### config.mk
export PLATFORM = asap7
export DESIGN_NAME = jmp_seq_ctrl_flat
export DESIGN_NICKNAME = d
export VERILOG_FILES = /design/src/rtl/jmp_seq_ctrl_if.sv /design/src/rtl/jmp_seq_ctrl.sv /design/src/flat_wrapper.sv
export SDC_FILE = /design/constraint.sdc
export NUM_CORES = 1
export LEC_CHECK = 0
export ABC_AREA = 1
export ABC_CLOCK_PERIOD_IN_PS = 250
export BUFFER_PORTS_ARGS = -buffer_cell BUFx2_ASAP7_75t_R
export CAP_MARGIN = 20
export CELL_PAD_IN_SITES_DETAIL_PLACEMENT = 0
export CELL_PAD_IN_SITES_GLOBAL_PLACEMENT = 1
export CORE_UTILIZATION = 36
export CORNER = BC
export CTS_BUF_LIST = BUFx4_ASAP7_75t_R BUFx8_ASAP7_75t_R
export CTS_CLUSTER_SIZE = 16
export DETAILED_ROUTE_END_ITERATION = 6
export PLACE_DENSITY_LB_ADDON = 0.15
export SYNTH_ARGS = -nofsm -noshare
export SYNTH_HDL_FRONTEND = slang
export SYNTH_SLANG_ARGS = --single-unit
### constraint.sdc
# times in ps, capacitances in fF
create_clock -name clk -period 250 [get_ports clk]
set_input_delay 75 -clock clk [delete_from_list [all_inputs] [get_ports clk]]
set_output_delay 75 -clock clk [all_outputs]
set_load 2 [all_outputs]
### src/rtl/jmp_seq_ctrl_if.sv
// Host/config and run-control bundle for jmp_seq_ctrl.
// The pause signal exists only when JMP_SEQ_PAUSE_EN is defined.
interface jmp_seq_ctrl_if #(
    parameter int WIDTH   = 4,
    parameter int NUM_JMP = 2,
    parameter int LAP_W   = 8
);
    logic                       cfg_valid;
    logic                       cfg_ready;
    logic [$clog2(NUM_JMP)-1:0] cfg_idx;
    logic [WIDTH-1:0]           cfg_from;
    logic [WIDTH-1:0]           cfg_to;
    logic                       cfg_en;
    logic                       start;
    logic                       stop;
    logic [LAP_W-1:0]           laps;
    logic [WIDTH-1:0]           count;
    logic                       busy;
    logic                       wrap;
    logic                       done;
    logic [LAP_W-1:0]           laps_left;
`ifdef JMP_SEQ_PAUSE_EN
    logic                       pause;
`endif

    modport master (
        output cfg_valid, cfg_idx, cfg_from, cfg_to, cfg_en, start, stop, laps,
`ifdef JMP_SEQ_PAUSE_EN
        output pause,
`endif
        input  cfg_ready, count, busy, wrap, done, laps_left
    );

    modport slave (
        input  cfg_valid, cfg_idx, cfg_from, cfg_to, cfg_en, start, stop, laps,
`ifdef JMP_SEQ_PAUSE_EN
        input  pause,
`endif
        output cfg_ready, count, busy, wrap, done, laps_left
    );
endinterface

### src/rtl/jmp_seq_ctrl.sv
// Run controller for the 4-bit jump counter with a programmable jump table.
// Optional pause input is enabled by defining JMP_SEQ_PAUSE_EN.
module jmp_seq_ctrl #(
    parameter int WIDTH   = 4,
    parameter int NUM_JMP = 2,
    parameter int LAP_W   = 8
) (
    input  logic          clk,
    input  logic          resetN,
    jmp_seq_ctrl_if.slave bus
);
    localparam logic [1:0] ST_IDLE = 2'd0;
    localparam logic [1:0] ST_RUN  = 2'd1;
    localparam logic [1:0] ST_DONE = 2'd2;
    localparam logic [WIDTH-1:0] CNT_MAX = '1;

    logic [1:0]             state;
    logic [WIDTH-1:0]       count_q;
    logic [LAP_W-1:0]       laps_left_q;
    logic                   wrap_q;
    logic                   done_q;
    logic [NUM_JMP-1:0][WIDTH-1:0] tbl_from;
    logic [NUM_JMP-1:0][WIDTH-1:0] tbl_to;
    logic [NUM_JMP-1:0]     tbl_en;
    logic [NUM_JMP-1:0]     tbl_match;
    logic                   hit;
    logic [WIDTH-1:0]       hit_to;
    logic                   run_hold;
    logic                   cfg_wr;

`ifdef JMP_SEQ_PAUSE_EN
    assign run_hold = bus.pause;
`else
    assign run_hold = 1'b0;
`endif

    assign cfg_wr = bus.cfg_valid && (state == ST_IDLE);

    genvar g;
    generate
        for (g = 0; g < NUM_JMP; g++) begin : g_ent
            always_ff @(posedge clk or negedge resetN) begin
                if (!resetN) begin
                    tbl_from[g] <= '0;
                    tbl_to[g]   <= '0;
                    tbl_en[g]   <= 1'b0;
                end else if (cfg_wr && (int'(bus.cfg_idx) == g)) begin
                    tbl_from[g] <= bus.cfg_from;
                    tbl_to[g]   <= bus.cfg_to;
                    tbl_en[g]   <= bus.cfg_en;
                end
            end
            assign tbl_match[g] = tbl_en[g] && (tbl_from[g] == count_q);
        end
    endgenerate

    // Scan high to low so the lowest matching index wins.
    always_comb begin
        hit    = 1'b0;
        hit_to = '0;
        for (int i = NUM_JMP - 1; i >= 0; i--) begin
            if (tbl_match[i]) begin
                hit    = 1'b1;
                hit_to = tbl_to[i];
            end
        end
    end

    always_ff @(posedge clk or negedge resetN) begin
        if (!resetN) begin
            state       <= ST_IDLE;
            count_q     <= '0;
            laps_left_q <= '0;
            wrap_q      <= 1'b0;
            done_q      <= 1'b0;
        end else begin
            wrap_q <= 1'b0;
            done_q <= 1'b0;
            case (state)
                ST_IDLE: begin
                    if (bus.start) begin
                        state       <= ST_RUN;
                        count_q     <= '0;
                        laps_left_q <= bus.laps;
                    end
                end
                ST_RUN: begin
                    if (bus.stop) begin
                        state <= ST_IDLE;
                    end else if (run_hold) begin
                        wrap_q <= wrap_q;
                    end else if (hit) begin
                        count_q <= hit_to;
                    end else if (count_q == CNT_MAX) begin
                        count_q <= '0;
                        wrap_q  <= 1'b1;
                        if (laps_left_q != '0) begin
                            laps_left_q <= laps_left_q - LAP_W'(1);
                        end
                        if (laps_left_q == LAP_W'(1)) begin
                            state  <= ST_DONE;
                            done_q <= 1'b1;
                        end
                    end else begin
                        count_q <= count_q + WIDTH'(1);
                    end
                end
                ST_DONE: state <= ST_IDLE;
                default: state <= ST_IDLE;
            endcase
        end
    end

    assign bus.cfg_ready = (state == ST_IDLE);
    assign bus.busy      = (state == ST_RUN);
    assign bus.count     = count_q;
    assign bus.laps_left = laps_left_q;
    assign bus.wrap      = wrap_q;
    assign bus.done      = done_q;
endmodule

### src/flat_wrapper.sv
// flat-port wrapper written by rule: the top's interface ports become plain ports
module jmp_seq_ctrl_flat 
#(
    parameter int WIDTH   = 4,
    parameter int NUM_JMP = 2,
    parameter int LAP_W   = 8
)
  (clk, resetN, bus_cfg_valid, bus_cfg_idx, bus_cfg_from, bus_cfg_to, bus_cfg_en, bus_start, bus_stop, bus_laps, bus_cfg_ready, bus_count, bus_busy, bus_wrap, bus_done, bus_laps_left);
  jmp_seq_ctrl_if #(.WIDTH(WIDTH), .NUM_JMP(NUM_JMP), .LAP_W(LAP_W)) bus_i ();
  input  logic clk;
  input  logic resetN;
  input wire logic [$bits(bus_i.cfg_valid)-1:0] bus_cfg_valid;
  input wire logic [$bits(bus_i.cfg_idx)-1:0] bus_cfg_idx;
  input wire logic [$bits(bus_i.cfg_from)-1:0] bus_cfg_from;
  input wire logic [$bits(bus_i.cfg_to)-1:0] bus_cfg_to;
  input wire logic [$bits(bus_i.cfg_en)-1:0] bus_cfg_en;
  input wire logic [$bits(bus_i.start)-1:0] bus_start;
  input wire logic [$bits(bus_i.stop)-1:0] bus_stop;
  input wire logic [$bits(bus_i.laps)-1:0] bus_laps;
  output wire logic [$bits(bus_i.cfg_ready)-1:0] bus_cfg_ready;
  output wire logic [$bits(bus_i.count)-1:0] bus_count;
  output wire logic [$bits(bus_i.busy)-1:0] bus_busy;
  output wire logic [$bits(bus_i.wrap)-1:0] bus_wrap;
  output wire logic [$bits(bus_i.done)-1:0] bus_done;
  output wire logic [$bits(bus_i.laps_left)-1:0] bus_laps_left;
  assign bus_i.cfg_valid = bus_cfg_valid;
  assign bus_i.cfg_idx = bus_cfg_idx;
  assign bus_i.cfg_from = bus_cfg_from;
  assign bus_i.cfg_to = bus_cfg_to;
  assign bus_i.cfg_en = bus_cfg_en;
  assign bus_i.start = bus_start;
  assign bus_i.stop = bus_stop;
  assign bus_i.laps = bus_laps;
  assign bus_cfg_ready = bus_i.cfg_ready;
  assign bus_count = bus_i.count;
  assign bus_busy = bus_i.busy;
  assign bus_wrap = bus_i.wrap;
  assign bus_done = bus_i.done;
  assign bus_laps_left = bus_i.laps_left;
  jmp_seq_ctrl #(.WIDTH(WIDTH), .NUM_JMP(NUM_JMP), .LAP_W(LAP_W)) u_core (.clk(clk), .resetN(resetN), .bus(bus_i));
endmodule
### asap7_excerpts/config.mk
# Some lines of asap7/config.mk
# The design's config.mk overrides what is set with ?=.
export DONT_USE_CELLS          = *x1p*_ASAP7* *xp*_ASAP7*
export DONT_USE_CELLS          += SDF* ICG*
export IO_PLACER_H             ?= M4
export IO_PLACER_V             ?= M5
export PLACE_DENSITY ?= 0.60
export MIN_ROUTING_LAYER       ?= M2
export MIN_CLK_ROUTING_LAYER   ?= M4
export MAX_ROUTING_LAYER       ?= M7
### asap7_excerpts/tech.lef
# Some lines of asap7/lef/asap7_tech_1x_201209.lef
LAYER M2
  TYPE ROUTING ;
  DIRECTION HORIZONTAL ;
  WIDTH 0.018 ;
  PITCH 0.045 0.036 ;
END M2
LAYER M3
  TYPE ROUTING ;
  DIRECTION VERTICAL ;
  PITCH 0.036 ;
  WIDTH 0.018 ;
END M3
LAYER M4
  TYPE ROUTING ;
  DIRECTION HORIZONTAL ;
  PITCH 0.048 ;
  WIDTH 0.024 ;
END M4
LAYER M5
  TYPE ROUTING ;
  DIRECTION VERTICAL ;
  PITCH 0.048 ;
  WIDTH 0.024 ;
END M5
LAYER M6
  TYPE ROUTING ;
  DIRECTION HORIZONTAL ;
  PITCH 0.064 ;
  WIDTH 0.032 ;
END M6
LAYER M7
  TYPE ROUTING ;
  DIRECTION VERTICAL ;
  PITCH 0.064 ;
  WIDTH 0.032 ;
  TYPE ROUTING ;
  DIRECTION VERTICAL ;
END M7
# Some lines of asap7/lef/asap7sc7p5t_28_R_1x_220121a.lef
SITE asap7sc7p5t
  CLASS CORE ;
  SIZE 0.054 BY 0.270 ;
END asap7sc7p5t
### asap7_excerpts/setRC.tcl
# Some lines of asap7/setRC.tcl
# Resistance in kohm and capacitance in fF, per um of wire. Final timing uses extracted values instead.
set_layer_rc -layer M2 -resistance 4.62311E-02 -capacitance 1.84542E-01
set_layer_rc -layer M3 -resistance 3.63251E-02 -capacitance 1.53955E-01
set_layer_rc -layer M4 -resistance 2.03083E-02 -capacitance 1.89434E-01
set_layer_rc -layer M5 -resistance 1.93005E-02 -capacitance 1.71593E-01
set_layer_rc -layer M6 -resistance 1.18619E-02 -capacitance 1.76146E-01
set_layer_rc -layer M7 -resistance 1.25311E-02 -capacitance 1.47030E-01
set_wire_rc -signal -resistance 3.23151E-02 -capacitance 1.73323E-01
set_wire_rc -clock -resistance 5.13971E-02 -capacitance 1.44549E-01
### asap7_excerpts/cells.lib
/* Excerpt of the cell library that the flow read, with its values unchanged. Cells: for some kinds
   of gate, the type with the most instances after synthesis of run 1. Some cells of the worst setup
   path after layout of run 1 are included. Some of that path's arcs have their delay table, in
   full. The other tables are samples, cut to their first index points. All files have the units and
   conditions of the first. Other cells, attributes and tables are omitted. */
/* asap7/lib/NLDM/asap7sc7p5t_INVBUF_RVT_FF_nldm_220122.lib.gz */
library (asap7sc7p5t_INVBUF_RVT_FF_nldm_211120) {
  delay_model : table_lookup;
  capacitive_load_unit (1,ff);
  leakage_power_unit : "1pW";
  time_unit : "1ps";
  voltage_unit : "1V";
  input_threshold_pct_fall : 50;
  input_threshold_pct_rise : 50;
  nom_temperature : 0;
  nom_voltage : 0.77;
  output_threshold_pct_fall : 50;
  output_threshold_pct_rise : 50;
  slew_lower_threshold_pct_fall : 10;
  slew_lower_threshold_pct_rise : 10;
  slew_upper_threshold_pct_fall : 90;
  slew_upper_threshold_pct_rise : 90;
  operating_conditions (PVT_0P77V_0C) {
    process : 1;
    temperature : 0;
    voltage : 0.77;
  }
  lu_table_template (delay_template_7x7_x1) {
    variable_1 : input_net_transition;
    variable_2 : total_output_net_capacitance;
  }
  cell (BUFx2_ASAP7_75t_R) {
    area : 0.0729;
    pin (Y) {
      direction : output;
      function : "A";
      timing () {
        related_pin : "A";
        timing_sense : positive_unate;
        timing_type : combinational;
        cell_fall (delay_template_7x7_x1) {
          index_1 ("5, 10, 20, 40, 80, 160, 320");
          index_2 ("1.44, 2.88, 5.76, 11.52, 23.04, 46.08, 92.16");
          values ( \
            "13.3951, 15.6055, 19.421, 26.363, 39.8217, 66.6058, 120.096", \
            "15.033, 17.2451, 21.0313, 27.9712, 41.4448, 68.2199, 121.71", \
            "18.1586, 20.3794, 24.1683, 31.066, 44.5322, 71.325, 124.821", \
            "22.9131, 25.2633, 29.1814, 36.1697, 49.6531, 76.4239, 129.922", \
            "29.5341, 32.0679, 36.0939, 43.2757, 56.7233, 83.4518, 136.725", \
            "38.7051, 41.5085, 45.8997, 53.2235, 66.7106, 93.3994, 146.873", \
            "51.8613, 55.0698, 59.9474, 67.7138, 81.4166, 108.192, 161.789" \
          );
        }
      }
    }
    pin (A) {
      direction : input;
      capacitance : 0.577042;
      rise_capacitance : 0.577042;
      fall_capacitance : 0.576706;
    }
  }
  cell (INVx1_ASAP7_75t_R) {
    area : 0.04374;
    leakage_power () {
      value : 32.6162;
    }
    pin (Y) {
      direction : output;
      function : "!A";
    }
    pin (A) {
      direction : input;
      capacitance : 0.683716;
      rise_capacitance : 0.683678;
      fall_capacitance : 0.683716;
    }
  }
  cell (INVx2_ASAP7_75t_R) {
    area : 0.05832;
    pin (Y) {
      direction : output;
      function : "!A";
      timing () {
        related_pin : "A";
        timing_sense : negative_unate;
        timing_type : combinational;
        cell_rise (delay_template_7x7_x1) {
          index_1 ("5, 10, 20, 40, 80, 160, 320");
          index_2 ("1.44, 2.88, 5.76, 11.52, 23.04, 46.08, 92.16");
          values ( \
            "4.89116, 6.83512, 10.7036, 18.2808, 33.4802, 63.7118, 124.294", \
            "6.27745, 8.52927, 12.3304, 19.9639, 35.1223, 65.3697, 125.889", \
            "8.25895, 11.2629, 15.8389, 23.4689, 38.5453, 68.7406, 129.233", \
            "10.978, 14.9511, 21.1601, 30.3434, 45.7047, 75.9444, 136.188", \
            "14.7425, 20.1642, 28.4331, 40.8575, 59.4439, 89.9515, 150.031", \
            "20.3441, 27.3995, 38.5863, 55.3843, 80.322, 117.479, 178.268", \
            "28.7247, 38.2065, 52.6754, 75.2637, 109.333, 159.068, 234.122" \
          );
        }
      }
    }
    pin (A) {
      direction : input;
      capacitance : 1.32045;
      rise_capacitance : 1.31949;
      fall_capacitance : 1.32045;
    }
  }
}
/* asap7/lib/NLDM/asap7sc7p5t_OA_RVT_FF_nldm_211120.lib.gz */
library (asap7sc7p5t_OA_RVT_FF_nldm_211120) {
  cell (OAI21x1_ASAP7_75t_R) {
    area : 0.11664;
    leakage_power () {
      value : 91.5746;
    }
    pin (Y) {
      direction : output;
      function : "(!A1 * !A2) + (!B)";
    }
    pin (A1) {
      direction : input;
      capacitance : 1.23921;
      rise_capacitance : 1.23921;
      fall_capacitance : 1.22492;
    }
    pin (A2) {
      direction : input;
      capacitance : 1.07892;
      rise_capacitance : 1.07761;
      fall_capacitance : 1.07892;
    }
    pin (B) {
      direction : input;
      capacitance : 1.37889;
      rise_capacitance : 1.37827;
      fall_capacitance : 1.37889;
    }
  }
}
/* asap7/lib/NLDM/asap7sc7p5t_SIMPLE_RVT_FF_nldm_211120.lib.gz */
library (asap7sc7p5t_SIMPLE_RVT_FF_nldm_250407) {
  lu_table_template (delay_template_7x7) {
    variable_1 : input_net_transition;
    variable_2 : total_output_net_capacitance;
  }
  power_lut_template (power_template_7x7) {
    variable_1 : input_transition_time;
    variable_2 : total_output_net_capacitance;
  }
  cell (NAND2x1_ASAP7_75t_R) {
    area : 0.08748;
    cell_leakage_power : 73.0228;
    leakage_power () {
      value : 73.0228;
    }
    pin (Y) {
      direction : output;
      function : "(!A) + (!B)";
      internal_power () {
        related_pin : "B";
        rise_power (power_template_7x7) {
          index_1 ("5, 10");
          index_2 ("0.72, 1.44, 2.88");
          values ( \
            "0.258992, 0.283162, 0.305277", \
            "0.236216, 0.257186, 0.281577" \
          );
        }
      }
    }
    pin (A) {
      direction : input;
      capacitance : 1.07898;
      rise_capacitance : 1.07898;
      fall_capacitance : 1.04531;
    }
    pin (B) {
      direction : input;
      capacitance : 1.08055;
      rise_capacitance : 1.07894;
      fall_capacitance : 1.08055;
    }
  }
  cell (NOR2x1_ASAP7_75t_R) {
    area : 0.08748;
    cell_leakage_power : 45.8729;
    leakage_power () {
      value : 45.8729;
    }
    pin (Y) {
      direction : output;
      function : "(!A * !B)";
    }
    pin (A) {
      direction : input;
      capacitance : 1.08944;
      rise_capacitance : 1.05275;
      fall_capacitance : 1.08944;
    }
    pin (B) {
      direction : input;
      capacitance : 1.10419;
      rise_capacitance : 1.10419;
      fall_capacitance : 1.10223;
    }
  }
  cell (NOR2x2_ASAP7_75t_R) {
    area : 0.1458;
    pin (Y) {
      direction : output;
      function : "(!A * !B)";
      timing () {
        related_pin : "B";
        timing_sense : negative_unate;
        timing_type : combinational;
        cell_fall (delay_template_7x7) {
          index_1 ("5, 10, 20, 40, 80, 160, 320");
          index_2 ("1.44, 2.88, 5.76, 11.52, 23.04, 46.08, 92.16");
          values ( \
            "5.86813, 7.70801, 11.1926, 17.9782, 31.4243, 58.2218, 111.784", \
            "7.20706, 9.18673, 12.7118, 19.545, 33.0224, 59.8424, 113.377", \
            "8.93499, 11.553, 15.7468, 22.679, 36.2024, 63.0602, 116.682", \
            "11.2469, 14.6501, 20.1329, 28.7236, 42.6161, 69.531, 123.135", \
            "14.3224, 18.793, 26.023, 37.358, 54.6758, 82.4575, 136.105", \
            "18.4472, 24.3319, 33.7411, 48.7668, 71.5415, 106.529, 162.142", \
            "23.7494, 31.6237, 44.0818, 63.6772, 93.9787, 140.067, 210.148" \
          );
        }
      }
    }
    pin (A) {
      direction : input;
      capacitance : 2.10831;
      rise_capacitance : 2.03878;
      fall_capacitance : 2.10831;
    }
    pin (B) {
      direction : input;
      capacitance : 2.22658;
      rise_capacitance : 2.22658;
      fall_capacitance : 2.22236;
    }
  }
}
/* asap7/lib/NLDM/asap7sc7p5t_SEQ_RVT_FF_nldm_220123.lib */
library (asap7sc7p5t_SEQ_RVT_FF_nldm_220123) {
  power_lut_template (passive_power_template_7x1) {
    variable_1 : input_transition_time;
  }
  cell (DFFASRHQNx1_ASAP7_75t_R) {
    area : 0.37908;
    leakage_power () {
      value : 190.671;
    }
    pin (QN) {
      direction : output;
      function : "IQN";
    }
    pin (CLK) {
      direction : input;
      capacitance : 0.503152;
      rise_capacitance : 0.503152;
      fall_capacitance : 0.502958;
      internal_power () {
        when : "(!D * !RESETN * !SETN * !QN)";
        rise_power (passive_power_template_7x1) {
          index_1 ("5, 10");
          values ( \
            "0.3345, 0.32966" \
          );
        }
      }
    }
    pin (D) {
      direction : input;
      capacitance : 0.623429;
      rise_capacitance : 0.623429;
      fall_capacitance : 0.620511;
    }
    pin (RESETN) {
      direction : input;
      capacitance : 0.802909;
      rise_capacitance : 0.802909;
      fall_capacitance : 0.800303;
    }
    pin (SETN) {
      direction : input;
      capacitance : 1.16446;
      rise_capacitance : 1.16211;
      fall_capacitance : 1.16446;
    }
    ff (IQN,IQNN) {
      clear : "!SETN";
      clocked_on : "CLK";
      next_state : "!D";
      preset : "!RESETN";
    }
  }
}
# After elaboration in Yosys (flattened, before gate mapping)
# Index checks and enable logic that the tools add are counted.
# op_classes
eq_ne	13
bitwise_logic	1
n_reduce_logical	11
addsub	2
mux	30
# op_table
op	count
two-way mux 8 bit	5
two-way mux 4 bit	6
case mux 8 bit (2 select lines)	1
two-way mux 1 bit	11
two-way mux 2 bit	5
== test 4 bit	2
== test 8 x 1 -> 1 bit (second input constant)	1
case mux 4 bit (2 select lines)	1
nonzero test 8 bit	1
subtractor 8 x 1 -> 8 bit (second input constant)	1
inequality test 2 bit (second input constant)	3
inequality test 3 x 2 -> 1 bit (second input constant)	2
AND reduction 6 bit	1
logical AND 1 bit	5
adder 4 x 1 -> 4 bit (second input constant)	1
== test 4 bit (second input constant)	1
inequality test 2 x 1 -> 1 bit (second input constant)	2
case mux 2 bit (2 select lines)	1
AND reduction 4 bit	1
inequality test 3 bit (second input constant)	1
AND reduction 3 bit	1
== test 2 x 1 -> 1 bit (second input constant)	1
zero test 2 bit	1
nonzero test 2 bit	1
NOT 1 bit	1
# word_totals
reg_bits	34
input_bits	23
out_inout_bits	16

# Depth between registers and ports, before layout
# Gate-level depths: netlist of run 1.
# logic_depth
word_depth	7
mapped_depth	10
mapped_depth_nobuf	9

# Least setup slack after synthesis of run 1
# Ideal clock, no wire load.
# synth_timing
path_type	in2reg
startpoint	input port bus_stop
endpoint	register u_core.laps_left_q[0] (netlist: u_core.bus.laps_left[0])
path_buffers	1
required_ps	234.9
setup_slack_ps	38.7
arrival_time_ps	196.2
setup_time_ps	15.1
path_stages	8
path_cell_list	INVx1 NAND2x2 AND2x4 AO21x1 BUFx6f AOI21x1 NAND2x1 NAND2x1
# synth_via
elab_chain_len	2
# synth_lines
item	line	text
from (decl)	flat_wrapper.sv:18	input wire logic [$bits(bus_i.stop)-1:0] bus_stop;
inequality test 2 bit (no source line)	-	
AND reduction 6 bit (no source line)	-	
to (signal assigned)	jmp_seq_ctrl.sv:84	laps_left_q <= bus.laps;
to (signal assigned)	jmp_seq_ctrl.sv:98	laps_left_q <= laps_left_q - LAP_W'(1);
to (decl)	jmp_seq_ctrl.sv:19	logic [LAP_W-1:0] laps_left_q;
# Every way passes these cells.
# A chain may end at the register's enable or synchronous reset.

# Worst setup path in the final report of run 1
# layout_timing
startpoint	register u_core.state[1]
endpoint	output port bus_busy
# layout_via
elab_chain_len	1
# layout_lines
item	line	text
from (decl)	jmp_seq_ctrl.sv:17	logic [1:0] state;
from (signal assigned)	jmp_seq_ctrl.sv:71	state <= ST_IDLE;
from (signal assigned)	jmp_seq_ctrl.sv:82	state <= ST_RUN;
from (signal assigned)	jmp_seq_ctrl.sv:89	state <= ST_IDLE;
== test 2 x 1 -> 1 bit	jmp_seq_ctrl.sv:115	assign bus.busy = (state == ST_RUN);
to (decl)	flat_wrapper.sv:22	output wire logic [$bits(bus_i.busy)-1:0] bus_busy;
# Every way passes these cells.

# Cells and area after synthesis of run 1, for the excerpt's cell types
# synth_cell_usage
cell	count	area_um2
NAND2x1	53	4.636
DFFASRHQNx1	34	12.889
INVx1	29	1.268
OAI21x1	17	1.983
NOR2x1	13	1.137
NOR2x2	3	0.437
BUFx2	3	0.219
INVx2	2	0.117
other types (18)	84	9.594
all cells	238	32.280

# Worst setup path after layout of run 1, arc by arc
# Loads are pin plus wire capacitance. Wire resistance can move a delay away from a plain table lookup.
# layout_launch
path_type	reg2out
launch_clock_arrival_ps	40.5
# layout_path_arcs
cell	arc	edge_in_out	input_wire_delay_ps	input_transition_ps	fanout	load_fF	cell_delay_ps
DFFASRHQNx1	CLK->QN	rise->fall	0.0	15.4	4	4.75	55.9
INVx2	A->Y	fall->rise	0.1	37.9	1	2.37	13.1
NOR2x2	B->Y	rise->fall	0.2	16.2	8	9.76	17.8
BUFx2	A->Y	fall->fall	2.9	37.3	1	2.13	23.3
# layout_path_end
arrival_time_ps	154.0
required_ps	175.0
setup_slack_ps	21.0

==> impl_metrics.toml, run 1 <==
[timing]
timing_max_transition_violations_final = 0
final_min_period_over_clock_period_pct = 91.6
min_period_ps = 229
finalSetupViolCount = 0
clock-skew-final_ps = 2.95
maxClockFrequency_mhz = 4370
max_slew.worst_pin.slew_ps = 113
rsz0062_at_grt = "no"
report.final.hold_viol_count = 0
tns_ps = 0
max-slew-margin-rel_pct = 64.7

[place]
dpl.hpwl_um = 473
portBuffers = 38
gp_routability_congestion = 0.519
post-place-cells = 376

[yosys]
synth_cells = 238
yosys_warnings = 1
synth-main-ff-cell = "DFFASRHQNx1"
yosys_register_bits = 34
mappedNetlistArea_um2 = 32.3
portion_of_the_post_synthesis_area_used_by_sequential_elements_pct = 39.9
synth.lib_cells_used.distinct = 26
share_of_async_settable_or_async_resettable_flops_after_synthesis_pct = 100
post_synth.cell_area_avg_um2 = 0.136

[detailed_routing]
vias = 2143
drt_pass1_iterations = 2
final_wl_um = 605
drtAntennaViolNets = 0
route.detailed.wl_per_inst_um = 1.58
detail_route.vias_per_cell = 5.58
post_route_drc_violation_count = 0
drt_iter0_drc = 67

[finish]
mostFrequentLayoutCells = "NAND2x1, BUFx2, DFFASRHQNx1, TIEHIx1, INVx1"
multi_input_area_um2 = 17.4
stdcell_count = 384
ff_latch_area_um2 = 12.9
nets = 338
number_of_antenna_cells_inserted = 0
final.fill_count = 507
layout.cells.most_common = "NAND2x1"
areaGrowthSynthToFinish_pct = 22.0
layout-drive-gt1-share_pct = 31.6

[grt]
busiest_layer = "M2"
grt_util_all_layers_pct = 5.92
gr-total-overflow = 0
grt_use_m2_pct = 14.1
grt_util_m3_pct = 10.8
first_global_vias = 2065
grt_max_degree = 35
grt_pass1_wl_um = 999
use_m4_pct = 2.07

[critical_path]
ff2ff_setup_slack_ps = 21
endpoint_class_of_the_critical_path = "output port"
crit-reg2reg-launch = "u_core.bus.count[1]"
timing.critical_path.fanout_max = 8
critical_path_required_ps = 175
data_arrival_time_of_the_critical_path_ps = 154
worst_r2r_path_depth = 9
criticalPathCategory = "flip-flop to output port"
setup.worst_path.start_class = "flip-flop"
crit-reg2reg-capture = "u_core.bus.laps_left[6]"

[hold_path]
hp-class = "primary input to flip-flop"
holdCritStartpoint = "bus_cfg_from[3]"
hold-path-endpoint = "u_core.tbl_from[3]"
whs_path_depth = 2

[floorplan]
floorplan.rows = 34
core_region_area_um2 = 86.3
floorplan.initialDensity_pct = 37.4
fp.dieW_um = 11.5
floorplan.io_pins = 39
chipHeight_um = 11.5
dieArea_um2 = 132

[power]
vdd_drop_max_mv = 4.23
power_per_cell_area_nw_per_um2 = 25700
power.static_leakage_nw = 20.2

[clocking]
cts_htree_levels = 2
cts_setup_buffers = 0
tritoncts = "built"
post_cts_resized = 0
cts_buffer_depth = 2
cts.hold.buffers_added = 0
numClockSinks = 34
cts.reportedPaths.clkPinSlew_ps = 17
cts.root.buffer_cell = "BUFx4"
clk-insertion-delay-late_ps = 41
numCtsBuffers = 5

[run]
max_cap_viol_count = 0

[outcome]
run_status = "finished clean"
-- how the worst max path moves through the flow --
stage / startpoint / endpoint / depth (start not counted)
after detailed placement: u_core.bus.count[1] / u_core.bus.laps_left[7] / 9
after global placement: u_core.bus.count[1] / u_core.bus.laps_left[4] / 9
after floorplan: bus_stop / u_core.bus.laps_left[0] / 8
after global routing: u_core.bus.count[1] / u_core.bus.laps_left[4] / 9
after CTS: u_core.state[1] / bus_busy / 3
final: u_core.state[1] / bus_busy / 3
-- report_power, final --
group          total, mW  switching, mW  internal (mW)
clock network      0.171         0.0699          0.101
registers          0.329         0.0689          0.260
logic              0.513          0.263          0.249
total               1.01          0.402          0.611
-- worst max-delay path: stages (launching register included) --
cell	delay, ps
DFFASRHQNx1	56
INVx2	13
NOR2x2	18
BUFx2	23
-- sequential cells by signal, summed over array words and instances (netlist names) --
signal / cells
u_core.bus.laps_left: 8
u_core.tbl_from: 8
u_core.tbl_to: 8
u_core.bus.count: 4
u_core.state: 2
u_core.tbl_en: 2
u_core.bus.done: 1
u_core.bus.wrap: 1
-- synthesized netlist by cell type (all sizes together) (3+ instances only) --
cell type | instances | area, um^2
NAND2 | 54 | 4.78
DFFASRHQN | 34 | 12.9
INV | 32 | 1.47
OAI21 | 17 | 1.98
NOR2 | 16 | 1.57
OA21 | 15 | 1.53
AND2 | 13 | 1.20
AO21 | 12 | 1.05
XOR2 | 11 | 1.78
AOI21 | 10 | 1.17
AND3 | 8 | 0.700
BUF | 5 | 0.481
XNOR2 | 4 | 0.642
NAND3 | 3 | 0.481
-- layer usage --
metal / part of all wire, % / wire, um
M6: 0 / 0
M7: 0 / 0
M4: 6.8 / 41
M3: 45 / 270
M5: 4.3 / 26
M2: 44 / 266
-- metrics by stage --
step | area (um^2) | utilization [%] | hold slack [ps] | setup WS, ps | power [mW]
floorplan | 33.7 | - | 45.4 | 38.7 | 0.767
global placement | 38.3 | 44.5 | 48.1 | 26.7 | 0.850
detailed placement | 38.3 | 44.5 | 48.5 | 25.5 | 0.851
CTS | 39.4 | 45.7 | 46.5 | 20.6 | 1.02
global route | 39.4 | 45.7 | 44.9 | 13.9 | 1.06
finish | 39.4 | 45.7 | 47.2 | 21.0 | 1.01
-- layout make-up --
cell class              instances  share of cell area (%)
multi-input cells             166                    44.2
inverters                      32                    3.74
well taps                      68                    5.04
tie cells                      34                    3.78
flip-flops and latches         34                    32.7
repair buffers                 42                    7.92
clock buffers                   8                    2.63
-- cell families (layout without fill, tap and decap cells) --
| logic type | count (synthesis) | count (layout) | share of synthesized area [%] |
|---|---|---|---|
| AND/OR/NAND/NOR | 97 | 97 | 28.6 |
| AO/OA/AOI/OAI | 54 | 54 | 17.8 |
| buffers and inverters | 37 | 82 | 6.05 |
| flip-flops | 34 | 34 | 39.9 |
| XOR/XNOR | 15 | 15 | 7.50 |
| other | 1 | 34 | 0.136 |
Note: power is estimated with default switching activity, not from simulation.
==> run 2, diff against run 1 <==
BUFFER_PORTS_ARGS = unset   (was -buffer_cell BUFx2_ASAP7_75t_R)
DONT_BUFFER_PORTS = 1   (was unset)
==> impl_metrics.toml, run 2 (synthesis gave the netlist of run 1 again) <==
[place]
portBuffers = 0
post-place-cells = 338
gp_routability_congestion = 0.515
placement.cell_area_um2 = 35.6
dpl.hpwl_um = 473

[grt]
grt_util_all_layers_pct = 5.84
grt_max_degree = 35
grt_util_m3_pct = 10.7
gr-total-overflow = 0
busiest_layer = "M2"
first_global_vias = 1958
grt_pass1_wl_um = 962
grt_use_m2_pct = 12.8
use_m4_pct = 3.13

[clocking]
cts_setup_buffers = 0
cts_htree_levels = 2
cts.hold.buffers_added = 0
cts_buffer_depth = 2
numCtsBuffers = 5
numClockSinks = 34
clk-insertion-delay-late_ps = 41
tritoncts = "built"
post_cts_resized = 0
cts.root.buffer_cell = "BUFx4"
cts.reportedPaths.clkPinSlew_ps = 16

[timing]
min_period_ps = 234
timing_max_transition_violations_final = 0
tns_ps = 0
final_min_period_over_clock_period_pct = 93.5
finalSetupViolCount = 0
whs_ps = 15.3
max-slew-margin-rel_pct = 73.9
rsz0062_at_grt = "no"
clock-skew-final_ps = 2.40
report.final.hold_viol_count = 0
max_slew.worst_pin.slew_ps = 83.4
maxClockFrequency_mhz = 4280

[critical_path]
timing.critical_path.slowest_stage_cell = "DFFASRHQNx1"
setup.worst_path.start_class = "flip-flop"
data_arrival_time_of_the_critical_path_ps = 159
max_stage_delay_ps = 56
ff2ff_setup_slack_ps = 25
crit-reg2reg-launch = "u_core.bus.count[1]"
critical_path_required_ps = 175
crit_path_cell_trace = "INVx2 -> NOR2x2 -> BUFx3"
timing.critical_path.fanout_max = 8
criticalPathCategory = "flip-flop to output port"
critPathLaunch = "u_core.state[1]"
top_cell_family_by_delay_on_the_critical_path = "flip-flops"
endpoint_class_of_the_critical_path = "output port"
cp.buffers_inverters = 2

[power]
power_mw = 0.939
power.static_leakage_nw = 18.2
vdd_drop_max_mv = 4.20
power_per_cell_area_nw_per_um2 = 25800

[floorplan]
fp.dieW_um = 11.5
chipHeight_um = 11.5
floorplan.initialDensity_pct = 37.4
dieArea_um2 = 132
floorplan.io_pins = 39
core_region_area_um2 = 86.3
floorplan.rows = 34

[finish]
finalInstanceArea_um2 = 36.4
nets = 300
mostFrequentLayoutCells = "NAND2x1, DFFASRHQNx1, TIEHIx1, INVx1, OAI21x1"
number_of_antenna_cells_inserted = 0
layout.cells.most_common = "NAND2x1"
areaGrowthSynthToFinish_pct = 12.8
stdcell_count = 346
layout-drive-gt1-share_pct = 22.3

[detailed_routing]
routedLengthm2_um = 244
detail_route.vias_per_cell = 5.74
final_wl_um = 597
route.detailed.wl_per_inst_um = 1.73
m4WireLength_um = 58
vias = 1985
drt_iter0_drc = 20
route.m3.wl_um = 266
drtAntennaViolNets = 0
post_route_drc_violation_count = 0
drt_pass1_iterations = 2

[outcome]
run_status = "finished clean"

[hold_path]
hp-class = "primary input to asynchronous set/reset pin"

[run]
max_cap_viol_count = 0
-- run 2: cell types whose count changed in the layout (fill, tap and decap cells not counted) --
| cell | previous run | this run |
|---|---|---|
| BUFx8 | 3 | 1 |
| BUFx4 | 5 | 6 |
| INVx2 | 2 | 3 |
| BUFx2 | 38 | 0 |
-- run 2: final cells by class --
type                    instances  area, um^2
clock buffers                   7       0.787
flip-flops and latches         34        12.9
multi-input cells             166        17.4
inverters                      32        1.47
well taps                      68        1.98
fillers                       461        49.8
clock inverters                 1      0.0583
tie cells                      34        1.49
repair buffers                  4       0.350
-- run 2: worst paths after layout --
kind | endpoint | cells past startpoint
hold / removal | u_core.tbl_to[3] | 0
min in group clk | u_core.tbl_to[7] | 1
max in group asynchronous | u_core.bus.laps_left[7] | 0
setup / recovery | bus_busy | 3
setup reg to reg | u_core.bus.laps_left[4] | 9
hold reg to reg | u_core.state[1] | 1
-- run 2: where the power goes --
group | internal [mW] | switching, mW
clock | 0.0764 | 0.0683
sequential | 0.260 | 0.0692
combinational | 0.218 | 0.247
total | 0.554 | 0.385
-- run 2: metal layers --
layer / up-vias / share of wire [%]
M1: 788 / -
M6: 0 / 0
M3: 92 / 45
M2: 1076 / 41
M4: 29 / 9.7
M5: 0 / 4.5
M7: - / 0
-- run 2: worst register-to-register path: cells and delay by family, from the launching register on --
| family | cells | stage delay (ps) |
|---|---|---|
| buffers and inverters | 2 | 28 |
| AND/OR/NAND/NOR | 5 | 68 |
| AO/OA/AOI/OAI | 2 | 52 |
| flip-flops | 1 | 65 |
-- run 2: per-stage QoR --
stage                     util, %  worst slack (ps)
after floorplan                 -              38.7
final                        42.2              16.2
after CTS                    42.2              15.9
after global placement       41.2              28.8
after global routing         42.2              8.40
after detailed placement     41.2              26.3
==> run 3, diff against run 2 <==
CORE_UTILIZATION = 51   (was 36)
==> impl_metrics.toml, run 3 (synthesis gave the netlist of run 1 again) <==
[place]
dpl.hpwl_um = 431
gp_routability_congestion = 0.517
portBuffers = 0
placement.cell_area_um2 = 35.4

[floorplan]
fp.dieW_um = 9.96
chipHeight_um = 9.96
floorplan.rows = 29
core_region_area_um2 = 61.7
dieArea_um2 = 99.1
floorplan.io_pins = 39
floorplan.initialDensity_pct = 52.3

[finish]
nets = 301
mostFrequentLayoutCells = "NAND2x1, DFFASRHQNx1, TIEHIx1, INVx1, OAI21x1"
final.fill_count = 370
layout-drive-gt1-share_pct = 22.6
finalInstanceArea_um2 = 36.2
number_of_antenna_cells_inserted = 0
layout.cells.most_common = "NAND2x1"
areaGrowthSynthToFinish_pct = 12.2

[outcome]
run_status = "finished clean"

[clocking]
cts.hold.buffers_added = 0
cts_buffer_depth = 2
clk-insertion-delay-late_ps = 42
cts_htree_levels = 2
cts_setup_buffers = 0
cts.reportedPaths.clkPinSlew_ps = 16
numClockSinks = 34
tritoncts = "built"
cts.root.buffer_cell = "BUFx4"
numCtsBuffers = 5
post_cts_resized = 0

[grt]
grt_max_degree = 35
gr-total-overflow = 0
grt_pass1_wl_um = 907
grt_util_all_layers_pct = 7.33
first_global_vias = 1935

[critical_path]
timing.critical_path.fanout_max = 8
setup.worst_path.start_class = "flip-flop"
data_arrival_time_of_the_critical_path_ps = 157
critical_path_required_ps = 175
criticalPathCategory = "flip-flop to output port"
endpoint_class_of_the_critical_path = "output port"

[timing]
min_period_ps = 232
max_slew.worst_pin.slew_ps = 82.6
timing_max_transition_violations_final = 0
maxClockFrequency_mhz = 4320
max-slew-margin-rel_pct = 74.2
rsz0062_at_grt = "no"
tns_ps = 0
report.final.hold_viol_count = 0
clock-skew-final_ps = 2.52
final_min_period_over_clock_period_pct = 92.7
finalSetupViolCount = 0

[run]
max_cap_viol_count = 0

[detailed_routing]
drt_iter0_drc = 17
final_wl_um = 552
drt_pass1_iterations = 4
post_route_drc_violation_count = 0
detail_route.vias_per_cell = 5.99
route.detailed.wl_per_inst_um = 1.64
drtAntennaViolNets = 0
vias = 2019

[power]
power.static_leakage_nw = 18.3
vdd_drop_max_mv = 4.53
power_per_cell_area_nw_per_um2 = 25900

[hold_path]
hp-class = "primary input to asynchronous set/reset pin"
run 3: cell count changes in the layout (fill, tap and decap cells not counted), sizes merged:
cell and delta:
INV +1
run 3: worst paths after layout:
path / from / end / slack [ps] / depth (start not counted)
max in group asynchronous: resetN / u_core.tbl_from[4] / 223 / 0
setup reg to reg: u_core.bus.count[1] / u_core.bus.laps_left[4] / 25 / 9
hold / removal: resetN / u_core.bus.wrap / 14 / 0
min in group clk: bus_cfg_to[3] / u_core.tbl_to[7] / 34 / 1
setup / recovery: u_core.state[1] / bus_busy / 18 / 3
hold reg to reg: u_core.state[1] / u_core.state[1] / 48 / 1
run 3: metal layers:
metal / wire, um / GRT usage (%) / part of all wire (%)
M2: 225 / 17.0 / 41
M3: 240 / 13.1 / 43
M4: 54 / 3.14 / 9.8
M5: 31 / 2.89 / 5.6
M6: 0 / 0 / 0
M7: 0 / 0 / 0
run 3: critical path, cell delays in order, from the launching register on:
cell         delay, ps
DFFASRHQNx1         56
INVx2               13
NOR2x2              18
BUFx3               27
run 3: through the flow:
step           instances  total power, mW  utilization [%]  hold slack [ps]  worst slack (ps)
3_5_place_dp         329            0.801             57.3             47.9              27.8
6_report             337            0.939             58.6             13.6              18.3
5_1_grt              337            0.972             58.6             11.2              12.2
3_3_place_gp         329            0.799             57.3             47.7              30.4
2_1_floorplan        271            0.767                -             45.4              38.7
4_1_cts              337            0.944             58.6             13.5              17.9
run 3: cell type report:
class / count / area, um^2 / area share [%]
multi-input cells: 166 / 17.4 / 48.0
inverters: 32 / 1.47 / 4.07
tie cells: 34 / 1.49 / 4.11
flip-flops and latches: 34 / 12.9 / 35.6
repair buffers: 5 / 0.437 / 1.21
well taps: 58 / 1.69 / 4.67
clock buffers: 6 / 0.685 / 1.89
clock inverters: 2 / 0.146 / 0.403
run 3: power breakdown:
part	leakage [nW]	internal, mW	switching [mW]	total [mW]
sequential	3.92	0.260	0.0686	0.329
clock	0.631	0.0695	0.0741	0.144
combinational	13.8	0.218	0.249	0.467
